[config.mk]
export PLATFORM = asap7
export DESIGN_NAME = reg32
export DESIGN_NICKNAME = d
export VERILOG_FILES = /design/src/rtl/reg32.sv
export SDC_FILE = /design/constraint.sdc
export NUM_CORES = 1
export LEC_CHECK = 0
export ABC_CLOCK_PERIOD_IN_PS = 180
export BUFFER_PORTS_ARGS = -buffer_cell BUFx2_ASAP7_75t_R
export CAP_MARGIN = 20
export CORE_ASPECT_RATIO = 0.75
export CORE_MARGIN = 2
export CORE_UTILIZATION = 35
export CORNER = WC
export CTS_CLUSTER_SIZE = 14
export DETAILED_ROUTE_END_ITERATION = 10
export SLEW_MARGIN = 5
export SYNTH_ARGS = -nofsm -noshare
export SYNTH_HDL_FRONTEND = slang
export SYNTH_SLANG_ARGS = --single-unit
[constraint.sdc]
# times in ps, capacitances in fF
create_clock -name clk -period 180 [get_ports clk]
set_clock_uncertainty 10 [all_clocks]
set_input_delay 9 -clock clk [delete_from_list [all_inputs] [get_ports clk]]
set_output_delay 9 -clock clk [all_outputs]
set_load 10 [all_outputs]
[src/rtl/reg32.sv]
// Parameterisable holding register with load enable and synchronous reset.
// Optional registered even-parity output enabled by defining REG32_PARITY_EN.
module reg32 #(
    parameter int unsigned      WIDTH       = 32,
    parameter logic [WIDTH-1:0] RESET_VALUE = '0
) (
    input  logic [WIDTH-1:0] in,
    input  logic             clk,
    input  logic             en,
    input  logic             rst,
    output logic [WIDTH-1:0] out
`ifdef REG32_PARITY_EN
    ,
    output logic             par
`endif
);

    localparam int unsigned MIN_WIDTH = 1;
    localparam int unsigned MAX_WIDTH = 1024;

    // Reject illegal widths at elaboration rather than building a broken register.
    if (WIDTH < MIN_WIDTH || WIDTH > MAX_WIDTH) begin : g_bad_width
        $error("reg32: WIDTH %0d outside legal range 1..1024", WIDTH);
    end

    // Reset dominates enable; the whole word moves as one unit.
    always_ff @(posedge clk) begin
        if (rst) begin
            out <= RESET_VALUE;
        end else if (en) begin
            out <= in;
        end
    end

`ifdef REG32_PARITY_EN
    localparam logic RESET_PAR = ^RESET_VALUE;

    // Parity tracks exactly the value written to out, on the same edges.
    always_ff @(posedge clk) begin
        if (rst) begin
            par <= RESET_PAR;
        end else if (en) begin
            par <= ^in;
        end
    end
`endif

endmodule

==> flow_summary.toml, run 1 <==
[run_status]
outcome = "finished with violations"
violations = "setup timing"

[worst_setup_path]
required_ps = 161
critPathLaunchType = "register"
crit_start = "out[26]"
cp_max_fo = 2
crit_type = "reg -> out"
worstReg2RegEnd = "out[26]"
critPathCaptureType = "output port"
regToRegSetupSlack_ps = -29
crit_end = "out[26]"
rr_startpoint = "out[26]"
r2r.worst_path.cells = 3
cp.arrival_ps = 235

[layout]
top_register = "out"
seq_area_um2 = 9.33
final_cell_mix = "BUFx2, BUFx6f"
final_cell_area_um2 = 38.5
reg.largest.list = "out (32)"
fillers = 318
final_nets = 381
multi_input_area_um2 = 9.62
final_layout_size_suffix_gt1_share_pct = 63.1
final_common_cell = "BUFx2"
n_antenna_cell = 0
area_growth_pct = 75.0
largest_reg_flops = 32
final_cells = 395

[sta]
fmax_mhz = 3930
max_slew_margin_pct = 81.2
rsz0062_at_grt = "yes"
slew_violations = 0
fin_crit_ps = 254
setup_viol = 48
tightest_slew_ps = 60.1
hold_viol_final = 0
post-route-period-util_pct = 141
setup_slack_ps = -74.4

[route]
wl_um = 560
routed-wl-m4_um = 40
wl_m2_um = 199
drt_iter0_markers = 39
antenna_left = 0
first_pass_iters = 2
dr_wl_m3_um = 265
post_drt_wl_per_cell_um = 1.42
vias_per_cell = 4.95
remaining_drc_errors = 0
dr_total_vias = 1955

[logic_synthesis]
synth_seq_cells = 32
syn-mean-instance-area_um2 = 0.129
seq_area_frac_synth_pct = 42.4
syn_area_um2 = 22.0
synthesis.nets = 206
synth.distinct_cells = 9
synthCells = 171
yosys_warnings = 1

[place]
dp_hpwl_um = 374
place_congestion = 0.548
dpl.cell_count = 287
dpl-instance-area_um2 = 27.7
port_buffers = 66

[hold_path]
hp-class = "in -> reg"
hold_depth = 5

[die]
core_area_um2 = 58.8
start_util_pct = 37.5
dieArea_um2 = 143
die_w_um = 13.2
die_h_um = 10.9
rows = 24
ios = 67

[run]
drv_cap = 0

[clocking]
cts_tree = "done"
cts_buffers = 5
htreeDepth = 2
clock-sinks = 32
clock_latency_ps = 73
root_buffer = "BUFx2"
cts_buffer_depth = 2
clkTransAtPathRegs_ps = 50

[global_routing]
grt_pass1_wl_um = 903
gr-total-overflow = 0
grt_max_degree = 19
track_usage_pct = 4.87
grt_pass1_vias = 1970

[pwr]
power_leakage_nw = 560
vdd_ir_drop_max_uv = 3780
power.density_mw_per_mm2 = 11500
## power breakdown
part	total, mW	leakage [nW]	internal (mW)	switching, mW
combinational	0.141	457	0.0683	0.0727
sequential	0.179	88.0	0.174	0.00478
clock	0.122	15.1	0.0663	0.0554
## worst max-delay path, stage by stage, from the launching register on
cell      delay, ps
DFFHQNx1         93
INVx1            27
BUFx6f           38
## kinds of logic after synthesis
group | share of synthesized area, %
buffers and inverters | 14.7
flip-flops | 42.4
AO/OA/AOI/OAI | 17.0
AND/OR/NAND/NOR | 26.0
## through the flow
step	setup WS [ps]	hold slack [ps]	setup TNS, ps	power, mW	util, %
2_1_floorplan	-2.21	9.56	-8.64	0.260	-
3_3_place_gp	-9.72	37.1	-129	0.283	47.1
3_5_place_dp	-11.5	37.9	-163	0.283	47.1
4_1_cts	-73.0	0.0972	-2350	0.439	63.8
5_1_grt	-87.2	0.0508	-2884	0.455	65.6
6_report	-74.4	2.89	-2407	0.442	65.6
## cells in the mapped netlist, drive strengths merged
cell    instances  share of area (%)
AOI21          32                 17
BUF            11                8.3
DFFHQN         32                 42
INV            32                6.4
NAND2          32                 13
OR2            32                 13
## timing repair
action / CTS / global route
setup buffers: 7 / 8
gates resized for setup: 97 / 11
hold buffers: 82 / 6
pin swaps: 0 / 8
endpoints found under the setup margin: 36 / 53
endpoints found under the hold margin: 32 / 6
## how the worst min path moves through the flow
stage	slack, ps	startpoint	endpoint
final	3	in[0]	out[0]
after floorplan	10	in[31]	out[31]
after global placement	37	in[21]	out[21]
after CTS	0.1	in[7]	out[7]
after detailed placement	38	in[30]	out[30]
after global routing	0.05	in[0]	out[0]
## layout make-up
type | count | area share (%)
clock buffers | 8 | 2.31
inverters | 32 | 3.63
multi-input cells | 96 | 25.0
flip-flops and latches | 32 | 24.2
well taps | 48 | 3.63
repair buffers | 179 | 41.2
## layer usage
metal	part of all wire (%)	up-vias	global-route usage, %
M6	0	0	0
M7	0	-	0
M3	47	92	9.93
M1	-	851	-
M4	7.1	53	1.95
M5	9.8	2	3.34
M2	36	957	8.58
Note: power is estimated with default switching activity, not from simulation.
==> inputs of run 2 (changes only) <==
BUFFER_PORTS_ARGS = unset   (was -buffer_cell BUFx2_ASAP7_75t_R)
CTS_CLUSTER_SIZE = 12   (was 14)
DONT_BUFFER_PORTS = 1   (was unset)
==> flow_summary.toml, run 2 (synthesis gave the netlist of run 1 again) <==
[die]
ios = 67
die_w_um = 13.2
rows = 24
dieArea_um2 = 143
die_h_um = 10.9
start_util_pct = 37.5
core_area_um2 = 58.8

[route]
first_pass_iters = 4
routed-wl-m4_um = 47
antenna_left = 0
wl_m2_um = 186
vias_per_cell = 4.93
remaining_drc_errors = 0
dr_total_vias = 1966
post_drt_wl_per_cell_um = 1.58
wl_um = 629
dr_wl_m3_um = 339
drt_iter0_markers = 28

[layout]
final_layout_size_suffix_gt1_share_pct = 63.5
final_cell_mix = "BUFx2, BUFx6f"
area_growth_pct = 74.2
seq_area_um2 = 9.33
reg.largest.list = "out (32)"
final_cells = 399
utilization_pct = 65.3
largest_reg_flops = 32
final_common_cell = "BUFx2"
final_cell_area_um2 = 38.4
final_nets = 385
top_register = "out"
multi_input_area_um2 = 9.51
n_antenna_cell = 0
fillers = 299

[worst_setup_path]
critPathLaunchType = "register"
worstReg2RegEnd = "out[4]"
r2r.worst_path.cells = 3
critPathCaptureType = "output port"
required_ps = 161
critPathTopFamily = "flip-flops"
cpPeakStageDelay_ps = 91
cp.arrival_ps = 231
crit_type = "reg -> out"
cp_slowest_cell = "DFFHQNx1"
path_buf_inv = 2
rr_startpoint = "out[4]"
crit_start = "out[25]"
regToRegSetupSlack_ps = -31
path_cells = "INVx1, BUFx6f"
cp_max_fo = 2

[global_routing]
m3_usage_pct = 10.3
gr-total-overflow = 0
top_usage_layer = "M3"
grt_pass1_wl_um = 901
use_m2_pct = 8.06
grt_max_degree = 65
grt_pass1_vias = 1926
grt_use_m4_pct = 2.20
track_usage_pct = 4.87

[place]
dpl-instance-area_um2 = 26.2
dp_hpwl_um = 356
place_congestion = 0.532
dp_slack_ps = -7.21
dpl.cell_count = 240
port_buffers = 0

[sta]
fmax_mhz = 4000
max_slew_margin_pct = 59.5
post-route-period-util_pct = 139
fin_crit_ps = 250
hold_viol_final = 0
rsz0062_at_grt = "yes"
setup_viol = 56
setup_slack_ps = -69.7
finalSetupTns_ps = -2609
tightest_slew_ps = 130
holdWs_ps = 8.76
slew_violations = 0

[hold_path]
hp-start = "in[29]"
hp-class = "in -> reg"
holdPathEnd = "out[29]"
hold_depth = 5

[pwr]
p_total_uw = 413
internal-power_uw = 281
p_switching_uw = 131
power.density_mw_per_mm2 = 10800
seq_power_share_pct = 43.4
vdd_ir_drop_max_uv = 2670
swShare_pct = 31.8
power.share.clock_pct = 22.1
comb_power_share_pct = 34.6
power_leakage_nw = 556

[clocking]
root_buffer = "BUFx2"
clock_latency_ps = 73
clock-sinks = 32
clkTransAtPathRegs_ps = 44
cts_tree = "done"
htreeDepth = 2
cts_buffers = 5
cts_buffer_depth = 2

[run_status]
outcome = "finished with violations"
violations = "setup timing"

[run]
drv_cap = 0
run 2: changes by cell type in the layout (fill, tap and decap cells not counted), moves of 2 or more:
| cell | change |
|---|---|
| OR2x6 | -2 |
| BUFx2 | +6 |
| OR2x4 | +2 |
| BUFx10 | -2 |
| BUFx6f | -3 |
| BUFx3 | +2 |
run 2: area by class of cell:
cell class                 count  share of cell area [%]
tap                           48                    3.65
inverter                      32                    3.65
multi-input combinational     96                    24.8
clock buffer                   8                    1.63
timing repair buffer         183                    42.0
sequential                    32                    24.3
run 2: layer usage:
layer  up-vias  share of wire [%]
M5           0                8.6
M6           0                  0
M1         859                  -
M7           -                  0
M4          48                7.5
M3          91                 54
M2         968                 30
run 2: power groups by stage:
stage                     Combinational, mW  Sequential (mW)  Clock (mW)
after floorplan                      0.0754            0.185           0
after global placement               0.0843            0.185           0
after detailed placement             0.0848            0.185           0
after CTS                             0.129            0.179      0.0931
after global routing                  0.148            0.179      0.0971
final                                 0.143            0.179      0.0911
run 2: worst min-delay path: stages:
cell and delay, ps:
BUFx2 24, BUFx2 28, NAND2x1 16, BUFx2 27, AOI21x1 13
run 2: worst max path at each step:
| stage | endpoint | depth (start not counted) |
|---|---|---|
| 2_1_floorplan | out[29] | 2 |
| 3_3_place_gp | out[0] | 2 |
| 3_5_place_dp | out[31] | 2 |
| 4_1_cts | out[5] | 2 |
| 5_1_grt | out[31] | 2 |
| 6_report | out[25] | 2 |
run 2: what timing repair did:
| item | 4_1_cts | 5_1_grt |
|---|---|---|
| pin swaps | 2 | 11 |
| endpoints found under the hold margin | 32 | 30 |
| setup endpoints to repair | 36 | 59 |
| hold buffers | 101 | 30 |
| setup buffers | 11 | 16 |
| gates cloned | 0 | 0 |
==> inputs of run 3 (changes only) <==
ABC_AREA = 1   (was unset)
MAX_ROUTING_LAYER = M5   (was unset)
==> flow_summary.toml, run 3 <==
[run_status]
outcome = "finished with violations"
violations = "setup timing"

[logic_synthesis]
synthCells = 172
yosysMostFrequentCell = "NAND2x1"
syn_area_um2 = 25.1
synth_ff_type = "DFFHQNx1"
synthesis.nets = 207
synth.largest_area_cell = "DFFHQNx1"
synthTopCellsByArea = "DFFHQNx1, NAND2x2, AOI21x1, NAND2x1, INVx4"
yosys_warnings = 1
synth_top_area_share_pct = 37.2
syn-mean-instance-area_um2 = 0.146
synth.distinct_cells = 12
ys_async_sr_fraction_pct = 0
synth_common_cells = "NAND2x1, AOI21x1, DFFHQNx1"
seq_area_frac_synth_pct = 37.2
synth_seq_cells = 32

[die]
dieArea_um2 = 156
start_util_pct = 36.8
core_area_um2 = 68.2
die_h_um = 11.3
die_w_um = 13.8
rows = 26
ios = 67

[sta]
hold_viol_final = 0
fmax_mhz = 4050
setup_slack_ps = -67.1
max_slew_margin_pct = 59.7
holdWs_ps = 3.28
rsz0062_at_grt = "yes"
post-route-period-util_pct = 137
slew_violations = 0
fin_crit_ps = 247
setup_viol = 64
finalSetupTns_ps = -2936
tightest_slew_ps = 129

[clocking]
root_buffer = "BUFx2"
cts_buffer_depth = 2
htreeDepth = 2
clkTransAtPathRegs_ps = 43
cts_buffers = 5
clock_latency_ps = 72
cts_tree = "done"
clock-sinks = 32

[pwr]
power_leakage_nw = 875
power.density_mw_per_mm2 = 9360
swShare_pct = 33.6
p_switching_uw = 150
power.share.clock_pct = 16.1
seq_power_share_pct = 40.9
comb_power_share_pct = 43.0
vdd_ir_drop_max_uv = 3460
internal-power_uw = 295
p_total_uw = 446

[layout]
final_nets = 396
top_register = "out"
utilization_pct = 69.8
area_growth_pct = 89.6
reg.largest.list = "out (32)"
final_cell_mix = "BUFx2, BUFx6f"
largest_reg_flops = 32
final_layout_size_suffix_gt1_share_pct = 73.3
n_antenna_cell = 0
final_common_cell = "BUFx2"

[route]
remaining_drc_errors = 0
post_drt_wl_per_cell_um = 1.66
dr_total_vias = 2049
vias_per_cell = 4.99
first_pass_iters = 2
drt_iter0_markers = 10
wl_um = 682
antenna_left = 0

[hold_path]
hp-class = "in -> reg"

[worst_setup_path]
critPathLaunchType = "register"
required_ps = 161
cp.arrival_ps = 228
cp_slowest_cell = "DFFHQNx1"
cp_max_fo = 2
cpPeakStageDelay_ps = 96
crit_type = "reg -> out"
critPathCaptureType = "output port"
path_cells = "INVx3, BUFx12f"

[global_routing]
grt_max_degree = 34
grt_pass1_wl_um = 1000
track_usage_pct = 6.66
gr-total-overflow = 0
grt_pass1_vias = 2135

[place]
port_buffers = 0
dp_hpwl_um = 353
dp_slack_ps = 3.68
place_congestion = 0.538

[run]
drv_cap = 0
-- run 3: cell types whose count changed after synthesis, moves of 2 or more --
cell,previous run,this run
INVx1,32,2
NAND2x2,0,30
OR2x2,28,0
OR2x4,4,0
INVx4,0,29
NAND2x1,32,34
-- run 3: through the flow --
stage               area (um^2)  cells
detailed placement         27.6    245
CTS                        44.3    379
global placement           27.6    245
finish                     47.6    411
global route               47.6    411
floorplan                  25.2    172
-- run 3: timing repair --
| item | CTS | global route |
|---|---|---|
| setup buffers | 27 | 22 |
| hold buffers | 102 | 24 |
| pin swaps | 23 | 19 |
| endpoints found under the setup margin | 32 | 64 |
| endpoints found under the hold margin | 32 | 32 |
-- run 3: kinds of logic (layout without fill, tap and decap cells) --
group,count (synthesis),after routing,share of synthesized area [%]
DFF,32,32,37.2
and+or+nand+nor,64,64,29.3
buffers and inverters,44,231,18.7
AOI/OAI and AO/OA,32,32,14.9
-- run 3: worst max-delay path: cells and delay by family (launching register included) --
kind	cells	cell delay (ps)
flops	1	96
buf+inv	2	58
-- run 3: cell type report --
| cell class | instances | area (um^2) |
|---|---|---|
| Clock buffer | 5 | 0.365 |
| Fill cell | 298 | 20.6 |
| Inverter | 33 | 2.95 |
| Multi-Input combinational cell | 96 | 11.2 |
| Sequential cell | 32 | 9.33 |
| Tap cell | 52 | 1.52 |
| Timing Repair Buffer | 193 | 22.2 |
-- run 3: worst paths after layout --
kind	start	slack [ps]	cells after the start	endpoint
setup / recovery	out[29]	-67	2	out[29]
hold / removal	in[13]	3	5	out[13]
setup reg to reg	out[23]	-53	5	out[23]
hold reg to reg	out[31]	117	4	out[31]
-- run 3: power groups by stage --
stage	combinational [mW]	sequential [mW]	clock, mW
finish	0.192	0.182	0.0717
global route	0.198	0.182	0.0790
CTS	0.176	0.182	0.0746
detailed placement	0.0886	0.189	0
global placement	0.0884	0.188	0
floorplan	0.0885	0.188	0
-- run 3: per-layer routing --
metal	track usage [%]	wire, um	up-vias
M7	-	0	-
M6	-	0	0
M5	2.62	50	0
M4	2.79	55	39
M3	11.2	349	96
M2	8.32	226	1036
M1	-	-	878
